===== config.mk =====
export PLATFORM = ihp-sg13g2
export DESIGN_NAME = tod_timer
export DESIGN_NICKNAME = d
export VERILOG_FILES = /design/src/rtl/tod_timer.sv
export SDC_FILE = /design/constraint.sdc
export NUM_CORES = 1
export LEC_CHECK = 0
export ABC_AREA = 1
export BUFFER_PORTS_ARGS = -buffer_cell sg13g2_buf_2
export CAP_MARGIN = 30
export CELL_PAD_IN_SITES_DETAIL_PLACEMENT = 1
export CELL_PAD_IN_SITES_GLOBAL_PLACEMENT = 2
export CORE_ASPECT_RATIO = 1.2
export CORE_MARGIN = 30
export CORE_UTILIZATION = 30
export DETAILED_ROUTE_END_ITERATION = 6
export PLACE_DENSITY = 0.81
export SETUP_SLACK_MARGIN = 0.2
export SYNTH_ARGS = -nofsm -noshare
export SYNTH_HDL_FRONTEND = slang
export SYNTH_SLANG_ARGS = --single-unit

===== constraint.sdc =====
create_clock -name clk -period 6.4 [get_ports clk]
set_input_delay 0.32 -clock clk [delete_from_list [all_inputs] [get_ports clk]]
set_output_delay 0.32 -clock clk [all_outputs]
set_load 0.005 [all_outputs]

===== src/rtl/tod_timer.sv =====
// Time-of-day timer: seconds/nanoseconds clock with fractional rate trim, absolute
// load, signed offset step, per-channel timestamp capture, 1PPS and legacy ns counter.
module tod_timer #(
   parameter int unsigned SEC_W  = 48,
   parameter int unsigned INC_NS = 4,
   parameter int unsigned FRAC_W = 16,
   parameter int unsigned N_CAP  = 2
) (
   input  logic                     clk,
   input  logic                     rst_n,
   input  logic [8+FRAC_W-1:0]      inc_cfg,
   input  logic                     inc_wr,
   input  logic                     load_valid,
   output logic                     load_ready,
   input  logic [SEC_W-1:0]         load_sec,
   input  logic [29:0]              load_ns,
   output logic                     load_err,
   input  logic                     adj_valid,
   output logic                     adj_ready,
   input  logic [30:0]              adj_ns,
   input  logic [N_CAP-1:0]         cap_req,
   output logic [N_CAP-1:0]         cap_valid,
   output logic [N_CAP*SEC_W-1:0]   cap_sec,
   output logic [N_CAP*30-1:0]      cap_ns,
   output logic [SEC_W-1:0]         tod_sec,
   output logic [29:0]              tod_ns,
   output logic                     pps,
   output logic [31:0]              counter_ns
);

   localparam int unsigned NS_W   = 30;
   localparam int unsigned INC_W  = 8 + FRAC_W;
   localparam int unsigned STEP_W = 9;
   localparam logic [NS_W-1:0]   NS_LIMIT   = NS_W'(1_000_000_000);
   localparam logic signed [31:0] NS_PER_SEC = 32'sd1_000_000_000;

   typedef enum logic {IDLE, APPLY} state_t;

   typedef struct packed {
      logic             is_load;
      logic [SEC_W-1:0] sec;
      logic [NS_W-1:0]  ns;
      logic [30:0]      adj;
   } req_t;

   state_t state, state_nx;
   req_t   req_q, req_nx;

   logic [INC_W-1:0]    inc;
   logic [FRAC_W-1:0]   frac_acc, frac_nx;
   logic                carry;
   logic [STEP_W-1:0]   step;
   logic [N_CAP-1:0]    req_d, cap_edge;

   logic                ready_nx, err_nx, pps_nx;
   logic [SEC_W-1:0]    sec_nx;
   logic [NS_W-1:0]     ns_nx;
   logic signed [31:0]  adj_term, ns_sum;

   // Fractional accumulator; its carry adds one extra ns to this cycle's step
   assign {carry, frac_nx} = (FRAC_W+1)'(frac_acc) + (FRAC_W+1)'(inc[FRAC_W-1:0]);
   assign step     = STEP_W'(inc[INC_W-1:FRAC_W]) + STEP_W'(carry);
   assign cap_edge = cap_req & ~req_d;
   assign adj_ready = load_ready;

   // Next-state, request arbitration and time update
   always_comb begin
      state_nx = state;
      req_nx   = req_q;
      err_nx   = 1'b0;
      pps_nx   = 1'b0;
      sec_nx   = tod_sec;
      ns_nx    = tod_ns;
      adj_term = (state == APPLY && !req_q.is_load) ? {req_q.adj[30], req_q.adj} : 32'sd0;
      ns_sum   = $signed({2'b00, tod_ns}) + $signed({23'd0, step}) + adj_term;

      if (state == APPLY && req_q.is_load && req_q.ns < NS_LIMIT) begin
         sec_nx = req_q.sec;
         ns_nx  = req_q.ns;
      end else if (ns_sum >= NS_PER_SEC) begin
         ns_nx  = NS_W'(ns_sum - NS_PER_SEC);
         sec_nx = tod_sec + SEC_W'(1);
         pps_nx = 1'b1;
      end else if (ns_sum < 32'sd0) begin
         ns_nx  = NS_W'(ns_sum + NS_PER_SEC);
         sec_nx = tod_sec - SEC_W'(1);
      end else begin
         ns_nx  = NS_W'(ns_sum);
      end

      case (state)
         IDLE: begin
            // Load has priority; a simultaneous adjust stays pending
            if (load_valid) begin
               req_nx.is_load = 1'b1;
               req_nx.sec     = load_sec;
               req_nx.ns      = load_ns;
               err_nx         = (load_ns >= NS_LIMIT);
               state_nx       = APPLY;
            end else if (adj_valid) begin
               req_nx.is_load = 1'b0;
               req_nx.adj     = adj_ns;
               state_nx       = APPLY;
            end
         end
         APPLY:   state_nx = IDLE;
         default: state_nx = IDLE;
      endcase

      ready_nx = (state_nx == IDLE);
   end

   // State and time registers
   always_ff @(posedge clk or negedge rst_n) begin
      if (!rst_n) begin
         state      <= IDLE;
         req_q      <= '0;
         inc        <= {8'(INC_NS), FRAC_W'(0)};
         frac_acc   <= '0;
         tod_sec    <= '0;
         tod_ns     <= '0;
         counter_ns <= '0;
         pps        <= 1'b0;
         load_err   <= 1'b0;
         load_ready <= 1'b1;
      end else begin
         state      <= state_nx;
         req_q      <= req_nx;
         frac_acc   <= frac_nx;
         tod_sec    <= sec_nx;
         tod_ns     <= ns_nx;
         counter_ns <= counter_ns + 32'(step);
         pps        <= pps_nx;
         load_err   <= err_nx;
         load_ready <= ready_nx;
         if (inc_wr) inc <= inc_cfg;
      end
   end

   // Timestamp capture on the rising edge of each request
   always_ff @(posedge clk or negedge rst_n) begin
      if (!rst_n) begin
         req_d     <= '0;
         cap_valid <= '0;
         cap_sec   <= '0;
         cap_ns    <= '0;
      end else begin
         req_d     <= cap_req;
         cap_valid <= cap_edge;
         for (int i = 0; i < int'(N_CAP); i++) begin
            if (cap_edge[i]) begin
               cap_sec[i*SEC_W +: SEC_W] <= tod_sec;
               cap_ns[i*NS_W +: NS_W]    <= tod_ns;
            end
         end
      end
   end

endmodule


# == Word level (Yosys, flattened, before mapping) ==
# Cells that the tools add are included.
# totals
regBits,424
wordCells,62
output_inout_bits,272
input_bits,140
# classes
bitwise_logic,5
muxes,16
add_sub_neg,9
magnitude_cmp,4
reduce_logical,9
# ops
cell,n
two-way mux 48 bit,3
two-way mux 30 bit,3
adder 48 x 1 -> 48 bit (second input constant),1
subtractor 48 x 1 -> 48 bit (second input constant),1
adder 32 bit,1
adder 32 x 9 -> 32 bit,1
greater-or-equal comparator 32 x 31 -> 1 bit (second input constant),1
< comparator 32 x 1 -> 1 bit (second input constant),1
two-way mux 32 bit,1
adder 30 x 9 -> 31 bit,1
adder 30 x 28 -> 30 bit (second input constant),1
greater-or-equal comparator 30 bit (second input constant),1
< comparator 30 bit (second input constant),1
subtractor 30 x 28 -> 30 bit (second input constant),1
adder 16 x 16 -> 17 bit,1
adder 8 x 1 -> 9 bit,1
two-way mux 1 bit,8
AND reduction 2 bit,2
logical AND 1 bit,3
NOT 1 bit,3
AND reduction 3 bit,1
nonzero test 3 bit,1
AND 2 bit,1
NOT 2 bit,1
other kinds (3),3

# == Logic depth before layout (Yosys ltp) ==
# Gate-level depths: netlist of run 1.
# depth
ltp_word,8
mapped_depth,98
mapped_depth_nobuf,96

# == Worst setup path after synthesis of run 1 ==
# Ideal clock, no wire load.
# synth_timing
path_type,register to register
start,register inc[0]
end,register tod_sec[46]
setup_ns,0.122
required_ns,6.278
path_buffers,6
t_arrival_ns,6.055
path_stages_with_launch,85
synth_period_minus_slack_ns,6.177
setup_slack_ns,0.223
path_cell_list,dfrbpq_1 -> nand2_2 -> o21ai_1 -> nand2_2 -> nand3_1 -> nand3_1 -> nand2_2 -> nand2_2 -> nand2_2 -> nand2_2 -> nand2_2 -> nand2_2 -> nand2_2 -> nand2_2 -> nand2_2 -> nand2_2 -> nand2_2 -> nand2_2 -> [... 49 more ...] -> nand3_1 -> o21ai_1 -> a21o_2 -> nand2_1 -> nand2_2 -> nand2_1 -> nand2_2 -> nand2_1 -> nand2_2 -> nand3_1 -> nand2_1 -> nand2_2 -> nand2_2 -> nand2_2 -> nand3_1 -> nand2_1 -> o21ai_1 -> nand2_1
# synth_via
elab_chain_cells,7
elab_cells_between_ends,9
classes_between,4 x add/sub; 2 x order compare; 2 x mux; 1 x reduce/logical
# synth_lines
element,line_no,text
"start, declared",49,logic [INC_W-1:0] inc;
"start signal, assigned",118,"inc <= {8'(INC_NS), FRAC_W'(0)};"
"start signal, assigned",136,if (inc_wr) inc <= inc_cfg;
adder 16 x 16 -> 17 bit *,61,"assign {carry, frac_nx} = (FRAC_W+1)'(frac_acc) + (FRAC_W+1)'(inc[FRAC_W-1:0]);"
adder 8 x 1 -> 9 bit *,62,assign step = STEP_W'(inc[INC_W-1:FRAC_W]) + STEP_W'(carry);
adder 30 x 9 -> 31 bit *,75,"ns_sum = $signed({2'b00, tod_ns}) + $signed({23'd0, step}) + adj_term;"
adder 32 bit *,75,
greater-or-equal comparator 32 x 31 -> 1 bit,80,end else if (ns_sum >= NS_PER_SEC) begin
two-way mux 48 bit,80,
two-way mux 48 bit,77,if (state == APPLY && req_q.is_load && req_q.ns < NS_LIMIT) begin
"end signal, assigned",130,tod_sec <= sec_nx;
"end, declared",25,"output logic [SEC_W-1:0] tod_sec,"
# Mark *: on every way between the ends. The rest lies on a longest branch, timed or not.
# A chain may end at the register's enable or synchronous reset.

# == Worst setup path after layout of run 1 ==
# layout_timing
start,register frac_acc[0]
end,register tod_sec[4]
# layout_via
elab_chain_cells,7
elab_cells_between_ends,9
classes_between,4 x add/sub; 2 x order compare; 2 x mux; 1 x reduce/logical
# layout_lines
element,line_no,text
"start, declared",50,"logic [FRAC_W-1:0] frac_acc, frac_nx;"
"start signal, assigned",129,frac_acc <= frac_nx;
adder 16 x 16 -> 17 bit *,61,
adder 8 x 1 -> 9 bit *,62,
adder 30 x 9 -> 31 bit *,75,
adder 32 bit *,75,
greater-or-equal comparator 32 x 31 -> 1 bit,80,
two-way mux 48 bit,80,
two-way mux 48 bit,77,
# Marked as above.

==> flow_summary.toml, run 1 <==
[sta]
slew_headroom_pct = 66.0
worst_pin_slew_ps = 851
finalSetupViolCount = 24
final.setup_skew_ps = 12.1
rsz0062_at_grt = "yes"
report.final.slew_viol_count = 0
fin_crit_sh_pct = 109
final_hold_viol_count = 0
min_period_ps = 6960
fmax_ghz = 0.144
drv_fanout = 0
fin_ws_ps = -561
setup_tns_ps = -5730

[die]
die_w_um = 398
fp-row-count = 107
pin_count = 412
die_area_um2 = 186000
start_util_pct = 30.2
core_area_um2 = 137000
die_y_um = 466
nWellTaps = 0

[placement]
placedCellCount = 3452
placed_area_um2 = 47800
io_buffers = 411
place_congestion = 0.559
dpl.hpwl_um = 94100

[synth]
synth_largest_area_cell = "dfrbpq_1"
synth_top_area_share_pct = 50.4
syn_nets = 2755
syn_inst = 2615
yosys_warnings = 1
synth_area_leaders = "dfrbpq_1, a21oi_1, nand2_1"
synth-seq-cells = 424
syn_area_per_cell_um2 = 15.8
ys_types = 38
ys_seq_area_share_pct = 50.4
syn_area_um2 = 41200

[finish]
antenna_cells = 0
finish.utilization_pct = 37.8
regArea_um2 = 20800
multi_input_area_um2 = 17600
fillers = 9855
drive_gt1_share_pct = 21.4
final_cell_count_no_fill = 3598
fin_area_um2 = 51700
final_common_cell = "buf_1"
final_cell_mix = "buf_1, buf_2, dfrbpq_1, nor2_1, nand2_1"
syn_to_final_growth_pct = 25.4
nets = 3737

[setup_path]
critPathSlowestCell = "dfrbpq_1"
worstSetupPathType = "reg2reg"
cp_common_cell = "nand2_2"
cp-start-kind = "flip-flop"
cp_slowest_stage_delay_ps = 190
crit_required_ps = 6560
crit_path_max_fanout = 3
arrival_ps = 7120
endpoint_kind = "flip-flop"

[worst_hold_path]
hp-class = "in2reg"

[global_route]
grt_overflow = 0
grt_max_degree = 9
grt_usage_pct = 7.85
grt_pass1_vias = 21700
antenna_found_initial = 3
grt_pass1_wl_um = 167000

[drt]
wl_metal4_um = 1250
via_count = 20200
drt_iter0_drc = 853
antenna_left = 0
routedWlPerCell_um = 31.8
wl_metal2_um = 65900
drc = 0
totalWireLength_um = 114000
drt_pass1_iterations = 4
wl_metal3_um = 47200
via_per_inst = 5.61

[power]
ir_drop_mv = 6.35
power_density_nw_per_um2 = 262
pwr-share-seq_pct = 37.9
power_w = 0.0136
leakage_nw = 5280
power_frac_clock_pct = 17.0
pwr-share-comb_pct = 45.2
intPower_w = 0.00901
p_sw_w = 0.00455
swShare_pct = 33.6

[flow_run]
drv_cap = 0

[clock_network]
cts_tree = "built"
insertion_delay_ps = 310
cts_sinks = 424
clockRootBuffer = "buf_16"
ctsLongestPathBuffers = 3
cts_hold_buf = 0
clkTransAtPathRegs_ps = 30
cts_max_level = 3
cts_buffers = 62

[status]
violations = "negative setup slack"
status = "finished with violations"
==> critical path, delay by kind of cell, from the launching register on <==
family,cells,cell delay (ps)
AND/OR/NAND/NOR,50,3470
buffers and inverters,31,2200
AO/OA/AOI/OAI,7,650
XOR/XNOR,3,300
flip-flops,1,190
==> final timing paths <==
kind / startpoint / endpoint / slack [ps] / depth (start not counted)
hold / removal: cap_req[1] / req_d[1]$_DFF_PN0_ / 110 / 1
setup / recovery: frac_acc[0]$_DFF_PN0_ / tod_sec[4]$_DFFE_PN0P_ / -560 / 91
max in group asynchronous: rst_n / tod_ns[25]$_DFF_PN0_ / 4590 / 7
hold reg to reg: counter_ns[31]$_DFF_PN0_ / counter_ns[31]$_DFF_PN0_ / 280 / 1
setup reg to reg: frac_acc[0]$_DFF_PN0_ / tod_sec[4]$_DFFE_PN0P_ / -560 / 91
min in group asynchronous: rst_n / counter_ns[3]$_DFF_PN0_ / 300 / 1
==> registers in the layout, indices dropped and copies added (netlist names) <==
register    count
cap_valid       2
frac_acc       16
counter_ns     32
load_err        1
adj_ready       1
req_q         110
req_d           2
inc            24
tod_ns         30
state           1
pps             1
cap_sec        96
tod_sec        48
cap_ns         60
==> timing repair <==
item / 4_1_cts / 5_1_grt
endpoints found under the setup margin: 33 / 70
pin swaps: 33 / 47
hold endpoints to repair: 0 / 0
setup buffers: 52 / 29
gates resized for setup: 29 / 79
==> per-layer routing <==
layer   vias up  share of wire, %  GRT usage [%]
Metal5        -             0.038              0
Metal4        6               1.1         0.0655
Metal3      153                41           11.7
Metal2     9218                58           20.5
Metal1    10800                 -              -
==> cells in the mapped netlist (all sizes together) <==
cell type	number
dfrbpq	424
nand2	419
nor2	332
a21oi	286
inv	270
o21ai	198
xnor2	141
buf	124
nand3	106
mux2	77
a21o	44
nand2b	42
nor2b	40
xor2	39
nand4	22
nor3	14
and2	13
a22oi	12
nand3b	6
and3	2
nor4	2
or2	2
==> metrics by stage <==
| step | hold slack [ps] | setup slack (ps) |
|---|---|---|
| finish | 108 | -561 |
| global route | 19.2 | -1340 |
| CTS | 29.6 | -362 |
| detailed placement | 275 | -410 |
| global placement | 269 | -178 |
| floorplan | 258 | 223 |
==> area by class of cell <==
class                      count  share of cell area (%)
clock buffer                  65                    5.70
sequential                   424                    40.2
timing repair buffer        1042                    17.0
multi-input combinational   1797                    34.1
inverter                     270                    3.05
==> power groups by stage <==
| stage | registers, W | clock network [W] | logic [W] |
|---|---|---|---|
| 2_1_floorplan | 0.00504 | 0 | 0.00351 |
| 3_3_place_gp | 0.00515 | 0 | 0.00569 |
| 3_5_place_dp | 0.00516 | 0 | 0.00579 |
| 4_1_cts | 0.00515 | 0.00232 | 0.00598 |
| 5_1_grt | 0.00521 | 0.00243 | 0.00686 |
| 6_report | 0.00513 | 0.00230 | 0.00613 |
==> kinds of logic after synthesis <==
logic type	count (synthesis)	share of synthesized area, %
and+or+nand+nor	1000	20.0
AOI/OAI and AO/OA	540	12.4
DFF	424	50.4
buffers and inverters	394	7.53
xor gates and xnor gates	180	6.34
muxes	77	3.40
No activity file was read; power rests on OpenSTA's default activity.
==> run 2: changes to the inputs <==
ABC_AREA = unset   (was 1)
PLACE_DENSITY = 0.74   (was 0.81)
==> run 2 against run 1 <==
Net effect: the flow now finishes without violations; combinational power is 39% lower; non-clock buffer count is 336 lower; global-route usage hardly changed; largest cell class is now multi-input combinational cells.
==> flow_summary.toml, run 2 <==
[sta]
slew_headroom_pct = 71.9
final_hold_viol_count = 0
setup_tns_ps = 0
fin_ws_ps = 732
fmax_ghz = 0.176
final.setup_skew_ps = 11.3
fin_crit_sh_pct = 88.6
drv_fanout = 0
worst_pin_slew_ps = 705
report.final.slew_viol_count = 0
finalSetupViolCount = 0
rsz0062_at_grt = "no"
min_period_ps = 5670

[global_route]
grt_max_degree = 9
antenna_found_initial = 0
grt_pass1_vias = 23400
grt_pass1_wl_um = 185000
grt_usage_pct = 7.85
grt_overflow = 0

[worst_hold_path]
hold-path-cell-count = 1
hp-class = "in2reg"

[synth]
ys_seq_area_share_pct = 44.3
synth_area_leaders = "dfrbpq_1, mux2_1, o21ai_1"
syn_area_um2 = 46900
syn_nets = 3049
syn_inst = 2909
synth-seq-cells = 424
syn_area_per_cell_um2 = 16.1
ys.flop_type = "dfrbpq_1"
synth_top_area_share_pct = 44.3
post-synth-top-count-cell = "dfrbpq_1"
synth_commonest_cells = "dfrbpq_1, nand2_1, o21ai_1"
synth_largest_area_cell = "dfrbpq_1"
ys_types = 36
yosys_warnings = 1

[clock_network]
insertion_delay_ps = 310
cts_buffers = 62
ctsLongestPathBuffers = 3
cts_sinks = 424
cts_max_level = 3
clkTransAtPathRegs_ps = 30
cts_tree = "built"
clockRootBuffer = "buf_16"

[setup_path]
ff2ff_path_depth = 31
crit_required_ps = 6580
arrival_ps = 5850
cp-start-kind = "flip-flop"
cp_slowest_stage_delay_ps = 310
crit_path_max_fanout = 8
critPathSlowestCell = "xnor2_1"
worstSetupPathType = "reg2reg"
endpoint_kind = "flip-flop"

[finish]
largest_reg_flops = 110
syn_to_final_growth_pct = 12.2
final_common_cell = "dfrbpq_1"
nets = 3461
reg_top3 = "req_q: 110 flops, cap_sec: 96 flops, cap_ns: 60 flops"
largest-register = "req_q"
final_cell_mix = "dfrbpq_1, buf_2, nand2_1, o21ai_1, buf_1"
antenna_cells = 0
fillers = 10900
drive_gt1_share_pct = 15.8

[die]
start_util_pct = 30.2
fp-row-count = 114
core_area_um2 = 155000
die_y_um = 493
pin_count = 412
nWellTaps = 0
die_area_um2 = 208000
die_w_um = 421

[drt]
antenna_left = 0
totalWireLength_um = 128000
drc = 0
via_per_inst = 6.52
drt_iter0_drc = 1063
via_count = 21700
routedWlPerCell_um = 38.6
drt_pass1_iterations = 4

[status]
status = "finished, final reports clean"

[placement]
io_buffers = 411
dpl.hpwl_um = 106000
place_congestion = 0.577
dpl_worst_slack_ps = 179

[power]
leakage_nw = 6440
power_density_nw_per_um2 = 217
power_w = 0.0114
ir_drop_mv = 2.42

[flow_run]
drv_cap = 0
-- run 2: cell types whose count changed after synthesis, moves of 47 or more --
cell / delta
nor3_1: +47
buf_1: +182
nor2_1: -156
nand2_2: -93
and2_1: +56
inv_1: -155
o21ai_1: +111
mux2_1: +177
a21oi_1: -157
-- run 2: final cells by class --
cell class / count / area [µm²] / area share, %
Inverter: 82 / 446 / 0.848
Sequential cell: 424 / 20800 / 39.5
Clock buffer: 65 / 2950 / 5.60
Timing Repair Buffer: 706 / 5910 / 11.2
Multi-Input combinational cell: 2045 / 22600 / 42.9
-- run 2: where the power goes --
| part | internal, W | total (W) | switching [W] |
|---|---|---|---|
| sequential | 0.00482 | 0.00538 | 0.000558 |
| combinational | 0.00163 | 0.00373 | 0.00210 |
| clock | 0.00148 | 0.00230 | 0.000822 |
| total | 0.00793 | 0.0114 | 0.00348 |
-- run 2: path summary, 6_finish.rpt --
check / from / to / slack, ps
max in group asynchronous: rst_n / counter_ns[14]$_DFF_PN0_ / 4480
worst min register to register: req_q[92]$_DFFE_PN0P_ / tod_sec[31]$_DFFE_PN0P_ / 270
worst max register to register: frac_acc[5]$_DFF_PN0_ / tod_sec[41]$_DFFE_PN0P_ / 730
min in group asynchronous: rst_n / cap_sec[74]$_DFFE_PN0P_ / 230
worst min-delay path: cap_req[1] / req_d[1]$_DFF_PN0_ / 110
worst max-delay path: frac_acc[5]$_DFF_PN0_ / tod_sec[41]$_DFFE_PN0P_ / 730
-- run 2: critical path: cells and delay by family, from the launching register on --
family	cells	cell delay (ps)
AO/OA/AOI/OAI	8	1310
flip-flops	1	210
AND/OR/NAND/NOR	12	2170
XOR/XNOR	3	540
buffers and inverters	7	1120
multiplexers	1	140
-- run 2: cell families after synthesis --
kind of cell | Yosys count | share of synthesized area, %
buf+inv | 440 | 7.73
simple gates | 976 | 18.6
compound gates | 587 | 12.5
flops | 424 | 44.3
xor+xnor | 230 | 7.12
mux | 252 | 9.74
-- run 2: what timing repair did --
| item | 4_1_cts | 5_1_grt |
|---|---|---|
| cloned | 0 | 0 |
| resized for setup | 1 | 3 |
| endpoints found under the setup margin | 5 | 56 |
| pin swaps | 0 | 10 |
| setup buffers | 0 | 22 |
| hold buffers | 0 | 0 |
-- run 2: per-layer routing --
metal	wire [µm]	vias up	global-route usage, %
Metal1	-	11100	-
Metal2	67700	10300	19.1
Metal3	57300	289	12.6
Metal4	3190	6	0.336
Metal5	19	-	0
-- run 2: metrics by stage --
step / hold slack, ps / instances / utilization (%) / instance area (µm²)
after floorplan: 258 / 2909 / - / 46900
after CTS: 17.1 / 3300 / 33.8 / 52400
after global placement: 270 / 3235 / 31.9 / 49500
after detailed placement: 273 / 3235 / 31.9 / 49500
final: 113 / 3322 / 33.9 / 52600
after global routing: 7.48 / 3322 / 33.9 / 52600
==> run 3: changes to the inputs <==
--- a/config.mk
+++ b/config.mk
@@ -10,5 +10,5 @@
 export CELL_PAD_IN_SITES_DETAIL_PLACEMENT = 1
 export CELL_PAD_IN_SITES_GLOBAL_PLACEMENT = 2
-export CORE_ASPECT_RATIO = 1.2
+export CORE_ASPECT_RATIO = 0.75
 export CORE_MARGIN = 30
 export CORE_UTILIZATION = 30
==> constraint.sdc (replaced) <==
create_clock -name clk -period 6.4 [get_ports clk]
set_input_delay 0.96 -clock clk [delete_from_list [all_inputs] [get_ports clk]]
set_output_delay 0.96 -clock clk [all_outputs]
set_load 0.005 [all_outputs]
==> run 3 against run 2 <==
Net effect: via count increased by 0.18%; global-route usage increased by 0.12 points; fmax decreased by 1.2%; largest cell class unchanged; final area about the same; wire length increased by 2.9%.
==> flow_summary.toml, run 3 (synthesis results as in run 2) <==
[drt]
via_per_inst = 6.53
antenna_left = 0
drt_iter0_drc = 746
totalWireLength_um = 132000
routedWlPerCell_um = 39.7
drt_pass1_iterations = 4
via_count = 21700
drc = 0

[clock_network]
cts_buffers = 62
clockRootBuffer = "buf_16"
cts_sinks = 424
cts_tree = "built"
clkTransAtPathRegs_ps = 30
ctsLongestPathBuffers = 3
insertion_delay_ps = 310
cts_max_level = 3
cts_hold_buf = 0

[placement]
place_congestion = 0.528
dpl.hpwl_um = 109000
io_buffers = 411
dpl_worst_slack_ps = 527

[global_route]
grt_pass1_wl_um = 189000
grt_pass1_vias = 24200
grt_overflow = 0
grt_max_degree = 9
grt_usage_pct = 7.97
antenna_found_initial = 1

[sta]
min_period_ps = 5730
rsz0062_at_grt = "no"
fin_crit_sh_pct = 89.6
report.final.slew_viol_count = 0
fin_ws_ps = 666
slew_headroom_pct = 74.5
finalSetupViolCount = 0
fmax_ghz = 0.174
final.setup_skew_ps = 13.9
setup_tns_ps = 0
worst_pin_slew_ps = 640
final_hold_viol_count = 0
drv_fanout = 0

[setup_path]
worstSetupPathType = "reg2reg"
endpoint_kind = "flip-flop"
critPathSlowestCell = "and4_1"
cp.buffers_inverters = 9
crit_path_max_fanout = 8
cp-start-kind = "flip-flop"
cp_common_cell = "buf_1"
crit_family = "simple AND/OR/NAND/NOR gates"
arrival_ps = 5910
ff2ff_path_depth = 34
timing.rr.start = "inc[7]$_DFFE_PN0P_"
cp_slowest_stage_delay_ps = 250
crit_required_ps = 6570
reg2reg_to = "tod_sec[41]$_DFFE_PN0P_"
reg2reg_slack_ps = 670

[power]
ir_drop_mv = 4.05
leakage_nw = 6430
power_density_nw_per_um2 = 217

[finish]
multi_input_area_um2 = 22500
largest_reg_flops = 110
antenna_cells = 0
fillers = 11000
nets = 3460
largest-register = "req_q"
drive_gt1_share_pct = 15.7
final_cell_mix = "dfrbpq_1, buf_2, nand2_1, o21ai_1, buf_1"
final_common_cell = "dfrbpq_1"
syn_to_final_growth_pct = 12.1
regArea_um2 = 20800
reg_top3 = "req_q: 110 flops, cap_sec: 96 flops, cap_ns: 60 flops"

[die]
die_w_um = 517
start_util_pct = 30.2
die_area_um2 = 208000
fp-row-count = 90
die_y_um = 403
pin_count = 412
core_area_um2 = 155000
nWellTaps = 0

[worst_hold_path]
hold_path_startpoint = "req_q[99]$_DFFE_PN0P_"
hold-path-cell-count = 2
hp-class = "reg2reg"
whs_endpoint = "tod_sec[38]$_DFFE_PN0P_"

[flow_run]
drv_cap = 0

[status]
status = "finished, final reports clean"
run 3: cell count changes in the layout (fill, tap and decap cells not counted), sizes merged:
cell,before,now
buf,771,770
run 3: stage by stage:
step           cells  instance area, µm²  util (%)  power, W  hold WS (ps)
2_1_floorplan   2909               46900         -   0.00773           258
3_3_place_gp    3245               49500      31.9   0.00918           271
3_5_place_dp    3245               49500      31.9   0.00921           274
4_1_cts         3310               52500      33.8    0.0115           256
5_1_grt         3321               52600      33.9    0.0121           277
6_report        3321               52600      33.9    0.0114           271
run 3: cell type report:
cell class | count | area share (%)
Multi-Input combinational cell | 2045 | 42.8
Sequential cell | 424 | 39.5
Timing Repair Buffer | 705 | 11.2
Clock buffer | 65 | 5.61
Inverter | 82 | 0.849
run 3: power by group:
group	total [W]	switching (W)	internal [W]
Sequential	0.00539	0.000572	0.00482
Clock	0.00230	0.000822	0.00148
Combinational	0.00374	0.00211	0.00163
Total	0.0114	0.00350	0.00792
run 3: worst max-delay path by stage:
stage                     cells after the start                      end  slack [ps]                    from
after floorplan                              38  tod_sec[45]$_DFFE_PN0P_        1910  frac_acc[12]$_DFF_PN0_
after global routing                         33  tod_sec[47]$_DFFE_PN0P_         160      inc[7]$_DFFE_PN0P_
after detailed placement                     32  tod_sec[33]$_DFFE_PN0P_         530      inc[7]$_DFFE_PN0P_
after CTS                                    31  tod_sec[21]$_DFFE_PN0P_         470      inc[7]$_DFFE_PN0P_
after global placement                       31  tod_sec[33]$_DFFE_PN0P_         660      inc[7]$_DFFE_PN0P_
final                                        34  tod_sec[41]$_DFFE_PN0P_         670      inc[7]$_DFFE_PN0P_
run 3: worst register-to-register path: cells and delay by family (launching register included):
family	cells	stage delay [ps]
and+or+nand+nor	11	1960
xor gates and xnor gates	2	230
buffers and inverters	9	1470
DFF	1	220
muxes	1	150
AOI/OAI and AO/OA	11	1590
run 3: metal layers:
layer | wire length [µm] | vias to the layer above | track usage (%)
Metal5 | 0 | - | 0
Metal3 | 68200 | 197 | 15.2
Metal1 | - | 11100 | -
Metal2 | 62300 | 10400 | 16.8
Metal4 | 1400 | 0 | 0
run 3: timing repair:
item	4_1_cts	5_1_grt
setup buffers	0	11
resized for setup	0	1
endpoints found under the setup margin	0	37
